### config.mk
export PLATFORM = ihp-sg13g2
export DESIGN_NAME = shift_seq_ctrl
export DESIGN_NICKNAME = d
export VERILOG_FILES = /design/src/rtl/shift_seq_ctrl.sv
export SDC_FILE = /design/constraint.sdc
export NUM_CORES = 1
export LEC_CHECK = 0
export ABC_CLOCK_PERIOD_IN_PS = 3460
export BUFFER_PORTS_ARGS = -buffer_cell sg13g2_buf_2
export CORE_UTILIZATION = 59
export DETAILED_ROUTE_END_ITERATION = 7
export GPL_TIMING_DRIVEN = 1
export PLACE_DENSITY_LB_ADDON = 0.2
export REMOVE_ABC_BUFFERS = 1
export SYNTH_ARGS = -nofsm -noshare
export SYNTH_HDL_FRONTEND = slang
export SYNTH_SLANG_ARGS = --single-unit
### constraint.sdc
create_clock -name clk -period 3.46 [get_ports clk]
set_clock_uncertainty 0.1 [all_clocks]
set_input_delay 0.692 -clock clk [delete_from_list [all_inputs] [get_ports clk]]
set_output_delay 0.692 -clock clk [all_outputs]
set_load 0.01 [all_outputs]
### src/rtl/shift_seq_ctrl.sv
// Operand-issue / result-capture sequencer around a registered left-only shifter.
// Optional {N,Z,C} result flags are enabled with the SHIFT_SEQ_FLAGS_EN macro.
module shift_seq_ctrl #(
  parameter int WIDTH      = 16,
  parameter int SHAMT_BITS = 4
) (
  input  logic             clk,
  input  logic             rst,
  input  logic             in_valid,
  output logic             in_ready,
  input  logic [1:0]       in_op,
  input  logic [WIDTH-1:0] in_data,
  input  logic [WIDTH-1:0] in_shamt,
  output logic [WIDTH-1:0] sh_inp,
  output logic [WIDTH-1:0] sh_shift,
  input  logic [WIDTH-1:0] sh_out,
  output logic             out_valid,
  input  logic             out_ready,
`ifdef SHIFT_SEQ_FLAGS_EN
  output logic [2:0]       out_flags,
`endif
  output logic [WIDTH-1:0] out_data
);

  // state | meaning
  // IDLE  | waiting for a request, in_ready=1
  // P1    | pass-1 operands held, shifter samples them
  // P1C   | capture pass-1 result, maybe load pass 2
  // P2    | pass-2 operands held, shifter samples them
  // P2C   | OR pass-2 result into accumulator
  // DONE  | result presented until out_ready
  typedef enum logic [2:0] {IDLE, P1, P1C, P2, P2C, DONE} state_t;

  localparam logic [1:0] OP_LSL = 2'b00;
  localparam logic [1:0] OP_LSR = 2'b01;
  localparam logic [1:0] OP_ASR = 2'b10;
  localparam logic [1:0] OP_ROL = 2'b11;

  function automatic logic [WIDTH-1:0] rev(input logic [WIDTH-1:0] v);
    logic [WIDTH-1:0] r;
    for (int i = 0; i < WIDTH; i++) r[i] = v[WIDTH-1-i];
    return r;
  endfunction

  state_t                state, next_state;
  logic [1:0]            op_q;
  logic [WIDTH-1:0]      x_q;
  logic [SHAMT_BITS-1:0] n_q;
  logic [WIDTH-1:0]      acc;
  logic [WIDTH-1:0]      sh_inp_q;
  logic [SHAMT_BITS-1:0] sh_shift_q;

  logic load1, load2, cap1, cap2;
  logic need2;
  logic [WIDTH-1:0] cap1_val, cap2_val, final_res;
  logic [SHAMT_BITS-1:0] neg_n;

  logic unused_shamt;
  assign unused_shamt = ^in_shamt[WIDTH-1:SHAMT_BITS];

  assign need2 = (op_q == OP_ROL) ||
                 ((op_q == OP_ASR) && x_q[WIDTH-1] && (n_q != '0));

  // Right shifts run through the left shifter between two bit reversals.
  assign cap1_val  = ((op_q == OP_LSR) || (op_q == OP_ASR)) ? rev(sh_out) : sh_out;
  assign cap2_val  = (op_q == OP_ROL) ? rev(sh_out) : sh_out;
  assign final_res = cap2 ? (acc | cap2_val) : cap1_val;
  assign neg_n     = '0 - n_q;

  assign sh_inp   = sh_inp_q;
  assign sh_shift = {{(WIDTH-SHAMT_BITS){1'b0}}, sh_shift_q};
  assign out_data = acc;

  always_ff @(posedge clk or negedge rst) begin
    if (!rst) state <= IDLE;
    else      state <= next_state;
  end

  always_comb begin
    next_state = state;
    in_ready   = 1'b0;
    out_valid  = 1'b0;
    load1      = 1'b0;
    load2      = 1'b0;
    cap1       = 1'b0;
    cap2       = 1'b0;
    case (state)
      IDLE: begin
        in_ready = 1'b1;
        if (in_valid) begin
          load1      = 1'b1;
          next_state = P1;
        end
      end
      P1:  next_state = P1C;
      P1C: begin
        cap1 = 1'b1;
        if (need2) begin
          load2      = 1'b1;
          next_state = P2;
        end else begin
          next_state = DONE;
        end
      end
      P2:  next_state = P2C;
      P2C: begin
        cap2       = 1'b1;
        next_state = DONE;
      end
      DONE: begin
        out_valid = 1'b1;
        if (out_ready) next_state = IDLE;
      end
      default: next_state = IDLE;
    endcase
  end

  always_ff @(posedge clk or negedge rst) begin
    if (!rst) begin
      op_q       <= OP_LSL;
      x_q        <= '0;
      n_q        <= '0;
      acc        <= '0;
      sh_inp_q   <= '0;
      sh_shift_q <= '0;
    end else begin
      if (load1) begin
        op_q       <= in_op;
        x_q        <= in_data;
        n_q        <= in_shamt[SHAMT_BITS-1:0];
        sh_inp_q   <= ((in_op == OP_LSR) || (in_op == OP_ASR)) ? rev(in_data) : in_data;
        sh_shift_q <= in_shamt[SHAMT_BITS-1:0];
      end
      if (load2) begin
        // ROL wraps the low bits in; ASR fills the vacated top bits with ones.
        sh_inp_q   <= (op_q == OP_ROL) ? rev(x_q) : '1;
        sh_shift_q <= neg_n;
      end
      if (cap1) acc <= cap1_val;
      if (cap2) acc <= acc | cap2_val;
    end
  end

`ifdef SHIFT_SEQ_FLAGS_EN
  logic [2:0]            flags_q;
  logic [WIDTH-1:0]      x_rev;
  logic [SHAMT_BITS-1:0] nm1;
  logic                  carry;

  assign x_rev     = rev(x_q);
  assign nm1       = n_q - 1'b1;
  assign out_flags = flags_q;

  // Carry is the last bit shifted out; x_rev[n-1] is x[WIDTH-n].
  always_comb begin
    carry = 1'b0;
    if (n_q != '0) begin
      case (op_q)
        OP_LSL:         carry = x_rev[nm1];
        OP_LSR, OP_ASR: carry = x_q[nm1];
        default:        carry = final_res[0];
      endcase
    end
  end

  always_ff @(posedge clk or negedge rst) begin
    if (!rst) begin
      flags_q <= 3'b000;
    end else if ((cap1 && !need2) || cap2) begin
      flags_q <= {final_res[WIDTH-1], (final_res == '0), carry};
    end
  end
`endif

endmodule

Word level (Yosys, flattened, before mapping)
Index checks and enable logic that the tools add are counted.
{ "totals": {"regBits": 61, "out_inout_bits": 50, "word_cells": 53} }
{ "op_classes": {"n_reduce_logical": 10, "muxes": 22, "add_sub_neg": 1, "n_bitwise": 1, "n_eq_ne": 12} }
{ "op_table": {"columns": ["cell", "n"], "rows": [
  ["$mux W16", 8],
  ["$pmux W3 S6", 1],
  ["$or A16 B16 Y16", 1],
  ["$mux W3", 3],
  ["$mux W1", 8],
  ["$mux W4", 2],
  ["$eq A2 B2 Y1 const B", 3],
  ["$eq A3 B2 Y1 const B", 2],
  ["$eq A3 B3 Y1 const B", 2],
  ["$eq A2 B1 Y1 const B", 2],
  ["$ne A2 B2 Y1 const B", 2],
  ["$reduce_bool A2 Y1", 2],
  ["$reduce_bool A4 Y1", 1],
  ["$sub A1 B4 Y4 const A", 1],
  ["$eq A3 B1 Y1 const B", 1],
  ["$logic_not A3 Y1", 1],
  ["$logic_or A1 B1 Y1", 3],
  ["$logic_and A1 B1 Y1", 2],
  ["$reduce_and A2 Y1", 1]
]} }

Longest topological paths before layout
Gate-level depths: netlist of run 1.
{ "logic_depth": {"depth_word": 7, "depth_mapped": 8} }

Worst setup path before layout of run 1
No wires, ideal clock.
{ "synth_path": {"kind": "input to register", "startpoint": "in in_op[1]", "endpoint": "reg sh_inp_q[8], in the netlist sh_inp[8]", "arrival_ns": 1.245, "path_stages": 5, "n_path_buf": 1, "slack_ns": 1.989, "cell_sequence": "xor2_1 > buf_1 > mux2_1 > nand2_1 > nand3b_1"} }
{ "synth_via": {"elab_chain_len": 5} }
{ "synth_lines": {"columns": ["element", "line", "source"], "rows": [
  ["start, declared", "11", "input logic [1:0] in_op,"],
  ["$eq A2 B1 Y1 or $eq A2 B2 Y1 (tied branches)", "131", "sh_inp_q <= ((in_op == OP_LSR) || (in_op == OP_ASR)) ? rev(in_data) : in_data;"],
  ["$logic_or A1 B1 Y1 (*)", "131", null],
  ["$mux W16 (*)", "131", null],
  ["$mux W16 (*)", "127", "if (load1) begin"],
  ["$mux W16 (*)", "134", "if (load2) begin"],
  ["end signal, assigned", "131", null],
  ["end signal, assigned", "136", "sh_inp_q <= (op_q == OP_ROL) ? rev(x_q) : '1;"],
  ["end, declared", "50", "logic [WIDTH-1:0] sh_inp_q;"]
]} }
Every way passes the cells marked *; elsewhere a longest branch is shown, timed or not. The select of a mux whose other input is x is not followed.
A chain may end at the register's enable or synchronous reset.

Worst setup path in the final report of run 1
{ "layout_path": {"startpoint": "reg state[1]", "endpoint": "out in_ready"} }
{ "layout_via": {"elab_chain_len": 2} }
{ "layout_lines": {"columns": ["element", "line", "source"], "rows": [
  ["start, declared", "45", "state_t state, next_state;"],
  ["start signal, assigned", "76", "else state <= next_state;"],
  ["$logic_not A3 Y1", "87", "case (state)"],
  ["$mux W1", "87", null],
  ["end, declared", "10", "output logic in_ready,"]
]} }
Every way passes these cells.

==> results.yml, run 1 <==
run_status:
  status: "complete, but fails checks"
  failed_checks: "fanout limit"
clocking:
  cts.repair.resized: 0
  numCtsBuffers: 17
  cts_tree: "done"
  cts_max_path_buffers: 2
  clock_sinks: 61
  cts-root-buf: "buf_4"
  h-tree-depth: 4
  clk_pin_slew_ps: 30
  worstSkewPairLatency_ps: 330
  ctsHoldBuffers: 0
  postCtsSetupBuffers: 0
critical_path:
  critical_path_cell_count: 3
  critPathArrivalTime_ps: 1220
  path_cells: "nor3_2, buf_1, buf_2"
  regToRegSetupSlack_ps: 1770
  worstPathRequired_ps: 2670
  cpLargestDelayFamily: "buffers and inverters"
  cp-end-kind: "primary output"
  worst_setup_path_start_kind: "register"
  path_buf_inv: 2
  cpMaxStageDelayCell: "nor3_2"
  cp_max_fo: 8
  crit_type: "reg -> out"
  timing.reg2reg.worst_path_depth: 6
  cpPeakStageDelay_ps: 280
final_layout:
  layout-drive-gt1-share: 0.201
  antenna_cells: 0
  final_common_cell: "buf_2"
  area_growth_pct: 14.4
  final_cell_mix: "79 x buf_2, 70 x mux2_1, 61 x dfrbpq_1"
  final_util: 0.691
  nNetsFinal: 551
power_and_ir_drop:
  p_int_uw: 2380
  clkPwrFrac: 0.167
  power.switching_uw: 915
  comb_power_share: 0.356
  pwr-share-seq: 0.477
  swShare: 0.278
  finalPower_uw: 3290
  power_density_nw_per_um2: 421
  leakage_uw: 0.267
  ir_drop_mv: 4.87
detailed_routing:
  drc: 0
  vias: 2978
  detail_route.wl_per_cell_um: 25.7
  vias_per_cell: 5.98
  ant_nets: 0
  first_pass_iters: 4
  wirelength_um: 12800
  drt_iter0_markers: 204
synthesis:
  synth_warnings: 1
  syn-cell-area_um2: 6840
  seq_area_frac_synth: 0.437
  avgSynthCellArea_um2: 17.3
  yosysUniqueCellTypes: 28
  synth_cells: 396
  ys_seq_elements: 61
global_routing:
  grt_pass1_vias: 3111
  grt_pass1_wl_um: 20100
  grt_remaining_overflow: 0
  antenna_found_initial: 0
  grt_usage: 0.0891
  grt_max_degree: 17
place:
  gp_congestion: 0.492
  dp_hpwl_um: 9910
  io_buffers: 79
hold_path:
  hold_class: "reg -> reg"
  min_path_cells: 2
sta:
  drv_fanout: 1
  hold_viol: 0
  finalCriticalPeriod_ps: 2010
  slew_violations: 0
  setup-violations-final: 0
  rsz0062_at_grt: "no"
  clock.fmax_mhz: 497
  fin_crit_sh: 0.581
  max-slew-margin-rel: 0.758
  holdWs_ps: 184
  tightestPinTransition_ps: 607
  setup-tns-final_ps: 0
job:
  cap_violations: 0
floorplanning:
  die_x_um: 143
  row_count: 28
  start_util: 0.604
  dieArea_um2: 20400
  ios: 104
  coreArea_um2: 11300
  num_tap_cells: 0
  die_height_um: 143
## metrics by stage
stage	setup slack (ps)	instance area, um^2	std cells
3_5_place_dp	1540	7420	478
6_report	1450	7820	498
4_1_cts	1440	7820	498
3_3_place_gp	1550	7420	478
2_1_floorplan	1570	6400	358
5_1_grt	1350	7820	498
## synthesized netlist by cell type (all sizes together)
cell type	count	area [um^2]
a21oi	16	145
nand3b	19	241
nand2b	4	36.3
or2	1	9.07
mux2	70	1270
a21o	1	12.7
nand2	26	192
nor2	18	131
o21ai	20	181
nand3	18	163
and3	1	12.7
buf	49	519
xor2	3	43.5
dfrbpq	61	2990
tielo	1	7.26
inv	37	201
nor3	3	41.7
nor4	1	21.8
and2	3	27.2
nor2b	2	18.1
or3	18	229
xnor2	3	43.5
a221oi	21	305
## cell type report
cell class	count	area, um^2
fillers	540	3510
multi-input cells	248	3120
flip-flops and latches	61	2990
repair buffers	120	1010
clock buffers	17	392
inverters	37	201
tie cells	12	87.1
clock inverters	3	16.3
## routing by layer
layer | global-route usage | vias to the layer above | wire, um
Metal5 | 0 | - | 0
Metal4 | 0 | 0 | 348
Metal3 | 0.127 | 74 | 5150
Metal2 | 0.242 | 1303 | 7300
Metal1 | - | 1601 | -
## worst min-delay path, delay by kind of cell, from the launching register on
family	cells	cell delay, ps
buf+inv	1	30
compound gates	1	50
flops	1	170
## power groups by stage
stage | clock (uW) | combinational (uW) | sequential (uW)
after floorplan | 0 | 730 | 1590
after global placement | 0 | 1140 | 1570
after detailed placement | 0 | 1170 | 1580
after CTS | 558 | 1180 | 1570
after global routing | 592 | 1290 | 1610
final | 549 | 1170 | 1570
## flip-flops by register name, indices dropped and copies added (netlist names)
signal and cells:
sh_shift_q 4, n_q 4, state 3, op_q 2
sh_inp 16, x_q 16, out_data 16
## worst paths after layout
path	start	end
worst min-delay path	out_data[0]$_DFFE_PN0P_	out_data[0]$_DFFE_PN0P_
worst max register to register	state[1]$_DFFE_PN0P_	sh_inp[5]$_DFFE_PN0P_
min in group asynchronous	rst	x_q[6]$_DFFE_PN0P_
worst min register to register	out_data[0]$_DFFE_PN0P_	out_data[0]$_DFFE_PN0P_
max in group asynchronous	rst	state[1]$_DFFE_PN0P_
worst max-delay path	state[1]$_DFFE_PN0P_	in_ready
## kinds of logic after synthesis
group	after synthesis	share of synthesized area
flip-flops	61	0.437
AO/OA/AOI/OAI	58	0.0942
buffers and inverters	86	0.105
AND/OR/NAND/NOR	114	0.164
XOR/XNOR	6	0.0127
other	1	0.00106
multiplexers	70	0.186
(Power assumes the default switching activity.)
==> run 2, diff against run 1 <==
--- a/config.mk
+++ b/config.mk
@@ -5,9 +5,9 @@
 export SDC_FILE = /design/constraint.sdc
 export NUM_CORES = 1
 export LEC_CHECK = 0
-export ABC_CLOCK_PERIOD_IN_PS = 3460
+export ABC_CLOCK_PERIOD_IN_PS = 2000
 export BUFFER_PORTS_ARGS = -buffer_cell sg13g2_buf_2
-export CORE_UTILIZATION = 59
+export CORE_UTILIZATION = 55
 export DETAILED_ROUTE_END_ITERATION = 7
 export GPL_TIMING_DRIVEN = 1
 export PLACE_DENSITY_LB_ADDON = 0.2
==> constraint.sdc (replaced) <==
create_clock -name clk -period 2 [get_ports clk]
set_clock_uncertainty 0.1 [all_clocks]
set_input_delay 0.4 -clock clk [delete_from_list [all_inputs] [get_ports clk]]
set_output_delay 0.4 -clock clk [all_outputs]
set_load 0.01 [all_outputs]
==> run 2 against run 1 <==
Net effect: the run still ends with fanout limit unresolved; flip-flop and latch count stayed put; non-clock buffer count is 9 higher; sequential share of layout area is 0.34 points lower; worst setup slack worse by 990 ps; clock power is 72% higher; power is 73% higher; utilization is 4.1 points lower; first-iteration DRC count is 12% lower; final cell count is 1.8% higher; routed wire length is 2.9% higher; critical endpoint is now sh_inp[0]$_DFFE_PN0P_; largest power group unchanged.
==> results.yml, run 2 (synthesized netlist as in run 1, its figures left out) <==
run_status:
  status: "complete, but fails checks"
  failed_checks: "fanout limit"
clocking:
  cts.repair.resized: 0
  cts_max_path_buffers: 2
  clock_sinks: 61
  cts_tree: "done"
  postCtsSetupBuffers: 0
  h-tree-depth: 4
  clk_pin_slew_ps: 30
  ctsHoldBuffers: 0
  cts-root-buf: "buf_4"
  numCtsBuffers: 17
  worstSkewPairLatency_ps: 330
sta:
  drv_fanout: 1
  setup-tns-final_ps: 0
  fin_crit_sh: 0.771
  max-slew-margin-rel: 0.779
  tightestPinTransition_ps: 555
  hold_viol: 0
  clock.fmax_mhz: 648
  rsz0062_at_grt: "no"
  setup-violations-final: 0
  layout_setup_ws_ps: 458
  slew_violations: 0
  finalCriticalPeriod_ps: 1540
final_layout:
  layout-drive-gt1-share: 0.203
  fin_cells: 507
  final_cell_mix: "82 x buf_2, 70 x mux2_1, 61 x dfrbpq_1"
  antenna_cells: 0
  area_growth_pct: 15.4
  nFillCells: 629
  final_common_cell: "buf_2"
  nNetsFinal: 560
hold_path:
  hold_class: "in -> reg"
place:
  dp_slack_ps: 470
  dp_cells: 487
  gp_congestion: 0.511
  dp_hpwl_um: 10400
  io_buffers: 79
detailed_routing:
  wl_metal3_um: 5310
  detail_route.wl_per_cell_um: 26.0
  wirelength_um: 13200
  vias: 3024
  wl_metal4_um: 447
  first_pass_iters: 4
  drc: 0
  drt_iter0_markers: 179
  vias_per_cell: 5.96
  wl_metal2_um: 7410
  ant_nets: 0
floorplanning:
  die_x_um: 147
  start_util: 0.563
  die_height_um: 147
  row_count: 29
  num_tap_cells: 0
  dieArea_um2: 21500
  ios: 104
  coreArea_um2: 12200
job:
  cap_violations: 0
power_and_ir_drop:
  ir_drop_mv: 6.12
  power.switching_uw: 1580
  comb_power_share: 0.356
  p_int_uw: 4120
  leakage_uw: 0.313
  pwr-share-seq: 0.478
  power_density_nw_per_um2: 723
  clkPwrFrac: 0.166
  swShare: 0.278
critical_path:
  worstPathRequired_ps: 2110
  cpPeakStageDelay_ps: 270
  critPathArrivalTime_ps: 1650
  cpLargestDelayFamily: "simple AND/OR/NAND/NOR gates"
  cp_max_fo: 8
  path_buf_inv: 2
  worst_setup_path_start_kind: "register"
  cp-end-kind: "register"
  path_cells: "nand3b_1, nor3_2, buf_1, buf_1, a221oi_1, nand3b_1"
  cpMaxStageDelayCell: "dfrbpq_1"
  crit_type: "reg -> reg"
global_routing:
  grt_max_degree: 17
  antenna_found_initial: 0
  grt_pass1_wl_um: 20700
  grt_pass1_vias: 3122
  grt_remaining_overflow: 0
  grt_usage: 0.0854
-- run 2: cell types whose count changed in the layout (fill, tap and decap cells not counted) --
cell,delta
buf_1,+6
buf_2,+3
-- run 2: cell type report --
cell class | instances | area [um^2] | share of cell area
Clock inverter | 3 | 16.3 | 0.00207
Multi-Input combinational cell | 248 | 3120 | 0.396
Tie cell | 12 | 87.1 | 0.0110
Timing Repair Buffer | 129 | 1090 | 0.137
Clock buffer | 17 | 392 | 0.0496
Sequential cell | 61 | 2990 | 0.379
Inverter | 37 | 201 | 0.0255
-- run 2: power groups by stage --
| stage | Clock (uW) | Combinational (uW) | Sequential (uW) |
|---|---|---|---|
| after floorplan | 0 | 1260 | 2750 |
| after global placement | 0 | 2000 | 2730 |
| after detailed placement | 0 | 2050 | 2740 |
| after CTS | 960 | 2060 | 2730 |
| after global routing | 1020 | 2250 | 2780 |
| final | 947 | 2030 | 2730 |
-- run 2: worst paths after layout --
check                                                to  cells past startpoint  slack [ps]                    start
worst max-delay path              sh_inp[0]$_DFFE_PN0P_                      6         460     state[1]$_DFFE_PN0P_
worst min-delay path               state[2]$_DFFE_PN0P_                      2         130                out_ready
worst max register to register    sh_inp[0]$_DFFE_PN0P_                      6         460     state[1]$_DFFE_PN0P_
worst min register to register  out_data[3]$_DFFE_PN0P_                      2         180  out_data[3]$_DFFE_PN0P_
max in group asynchronous         sh_inp[6]$_DFFE_PN0P_                      3        1080                      rst
min in group asynchronous            x_q[4]$_DFFE_PN0P_                      1         200                      rst
-- run 2: worst register-to-register path, delay by kind of cell, from the launching register on --
| family | cells | stage delay (ps) |
|---|---|---|
| simple gates | 3 | 520 |
| buf+inv | 2 | 410 |
| compound gates | 1 | 110 |
| flops | 1 | 270 |
-- run 2: through the flow --
stage	power, uW	utilization	hold WS [ps]	instance area (um^2)
final	5710	0.650	126	7890
after global routing	6050	0.650	119	7890
after detailed placement	4790	0.616	180	7490
after floorplan	4010	-	191	6400
after CTS	5750	0.650	121	7890
after global placement	4730	0.616	175	7490
-- run 2: per-layer routing --
| layer | track usage | up-vias | share of wire |
|---|---|---|---|
| Metal5 | 0 | - | 0 |
| Metal4 | 0.000215 | 0 | 0.034 |
| Metal3 | 0.123 | 87 | 0.40 |
| Metal2 | 0.232 | 1325 | 0.56 |
| Metal1 | - | 1612 | - |
==> run 3, diff against run 2 <==
--- a/config.mk
+++ b/config.mk
@@ -5,9 +5,9 @@
 export SDC_FILE = /design/constraint.sdc
 export NUM_CORES = 1
 export LEC_CHECK = 0
-export ABC_CLOCK_PERIOD_IN_PS = 2000
+export ABC_CLOCK_PERIOD_IN_PS = 1300
 export BUFFER_PORTS_ARGS = -buffer_cell sg13g2_buf_2
-export CORE_UTILIZATION = 55
+export CORE_UTILIZATION = 50
 export DETAILED_ROUTE_END_ITERATION = 7
 export GPL_TIMING_DRIVEN = 1
 export PLACE_DENSITY_LB_ADDON = 0.2
==> constraint.sdc (replaced) <==
create_clock -name clk -period 1.3 [get_ports clk]
set_clock_uncertainty 0.1 [all_clocks]
set_input_delay 0.26 -clock clk [delete_from_list [all_inputs] [get_ports clk]]
set_output_delay 0.26 -clock clk [all_outputs]
set_load 0.01 [all_outputs]
==> run 3 against run 2 <==
Net effect: design area grew 5.7%; via count grew 1.8%; the run still ends with fanout limit unresolved; non-clock buffer count grew 20; clock power grew 52%; final cell count grew 3.9%; die area grew 7.6%; utilization shrank 1.9 points; largest power group unchanged; worst setup slack lost 440 ps; flip-flop and latch count is the same.
==> results.yml, run 3 (synthesized netlist as in run 1, its figures left out) <==
final_layout:
  fin_cells: 527
  nFillCells: 704
  final_common_cell: "buf_2"
  area_growth_pct: 21.9
  final_cell_mix: "88 x buf_2, 70 x mux2_1, 57 x dfrbpq_1"
  design_area_um2: 8340
  antenna_cells: 0
  layout-drive-gt1-share: 0.260
  nNetsFinal: 580
place:
  dpl-instance-area_um2: 7650
  dp_cells: 498
  io_buffers: 79
  gp_congestion: 0.502
  dp_hpwl_um: 10300
clocking:
  h-tree-depth: 4
  cts-root-buf: "buf_4"
  clk_pin_slew_ps: 30
  numCtsBuffers: 17
  clock_sinks: 61
  cts_tree: "done"
  cts_max_path_buffers: 2
  worstSkewPairLatency_ps: 330
detailed_routing:
  detail_route.wl_per_cell_um: 25.7
  drc: 0
  ant_nets: 0
  wirelength_um: 13600
  drt_iter0_markers: 134
  vias: 3077
  first_pass_iters: 4
  vias_per_cell: 5.84
sta:
  fin_crit_sh: 0.986
  drv_fanout: 1
  finalCriticalPeriod_ps: 1280
  clock.fmax_mhz: 781
  hold_viol: 0
  tightestPinTransition_ps: 225
  holdWs_ps: 24.2
  rsz0062_at_grt: "yes"
  setup-violations-final: 0
  max-slew-margin-rel: 0.910
  slew_violations: 0
power_and_ir_drop:
  ir_drop_mv: 9.59
  power_density_nw_per_um2: 1110
  leakage_uw: 0.359
floorplanning:
  die_height_um: 152
  die_x_um: 152
  ios: 104
  dieArea_um2: 23100
  start_util: 0.517
  row_count: 30
  num_tap_cells: 0
  coreArea_um2: 13200
global_routing:
  grt_pass1_wl_um: 21500
  grt_usage: 0.0819
  antenna_found_initial: 0
  grt_max_degree: 17
  grt_remaining_overflow: 0
  grt_pass1_vias: 3199
critical_path:
  cp-end-kind: "primary output"
  crit_top_cell: "buf_8"
  cpLargestDelayFamily: "buffers and inverters"
  cp_max_fo: 7
  path_buf_inv: 3
  crit_type: "reg -> out"
  path_cells: "nor3_2, buf_8, buf_16, buf_8"
  cpMaxStageDelayCell: "dfrbpq_2"
  worst_setup_path_start_kind: "register"
  worstPathRequired_ps: 940
  critPathArrivalTime_ps: 920
  cpPeakStageDelay_ps: 210
job:
  cap_violations: 0
run_status:
  failed_checks: "fanout limit"
  status: "complete, but fails checks"
hold_path:
  hold_class: "in -> reg"
## run 3: power breakdown
part | switching (uW) | internal [uW]
sequential | 338 | 3810
clock | 513 | 932
combinational | 1660 | 2000
total | 2510 | 6740
## run 3: tightest hold or removal path: stages
cell and delay (ps):
buf_2 60, nand2_1 40, o21ai_1 50
## run 3: layer usage
layer	wire length (um)	GRT usage	share of wire
Metal4	356	0.00255	0.026
Metal5	8	0	0.00059
Metal3	5290	0.114	0.39
Metal2	7900	0.225	0.58
## run 3: layout make-up
type / instances / area [um^2] / share of cell area
multi-input cells: 248 / 3130 / 0.376
clock inverters: 3 / 16.3 / 0.00196
repair buffers: 149 / 1520 / 0.182
tie cells: 12 / 87.1 / 0.0104
inverters: 37 / 201 / 0.0241
clock buffers: 17 / 392 / 0.0470
flip-flops and latches: 61 / 3000 / 0.359
## run 3: repair_timing
item                                   in CTS  in global routing
resized for setup                          16                 22
hold buffers                                2                  0
endpoints found under the hold margin       2                  0
setup buffers                               3                  4
pin swaps                                   1                 11
setup endpoints to repair                   2                 46
## run 3: worst paths after layout
kind                                          from                 endpoint  slack, ps  depth (start not counted)
max in group asynchronous                      rst   sh_inp[15]$_DFFE_PN0P_        670                          3
hold / removal                         in_shamt[1]       n_q[1]$_DFFE_PN0P_         20                          3
hold reg to reg            out_data[4]$_DFFE_PN0P_  out_data[4]$_DFFE_PN0P_        190                          2
min in group asynchronous                      rst       x_q[9]$_DFFE_PN0P_         60                          1
setup reg to reg              state[0]$_DFFE_PN0P_       x_q[5]$_DFFE_PN0P_         70                          6
setup / recovery              state[0]$_DFFE_PN0P_                 in_ready         20                          4
## run 3: stage by stage
stage | setup slack [ps] | TNS [ps] | utilization | total power [uW]
after floorplan | -592 | -17530 | - | 6180
after global placement | 40.8 | 0 | 0.578 | 7380
after detailed placement | 16.6 | 0 | 0.578 | 7460
after CTS | 2.21 | 0 | 0.619 | 9100
after global routing | -61.9 | -139 | 0.631 | 9840
final | 18.8 | 0 | 0.631 | 9260
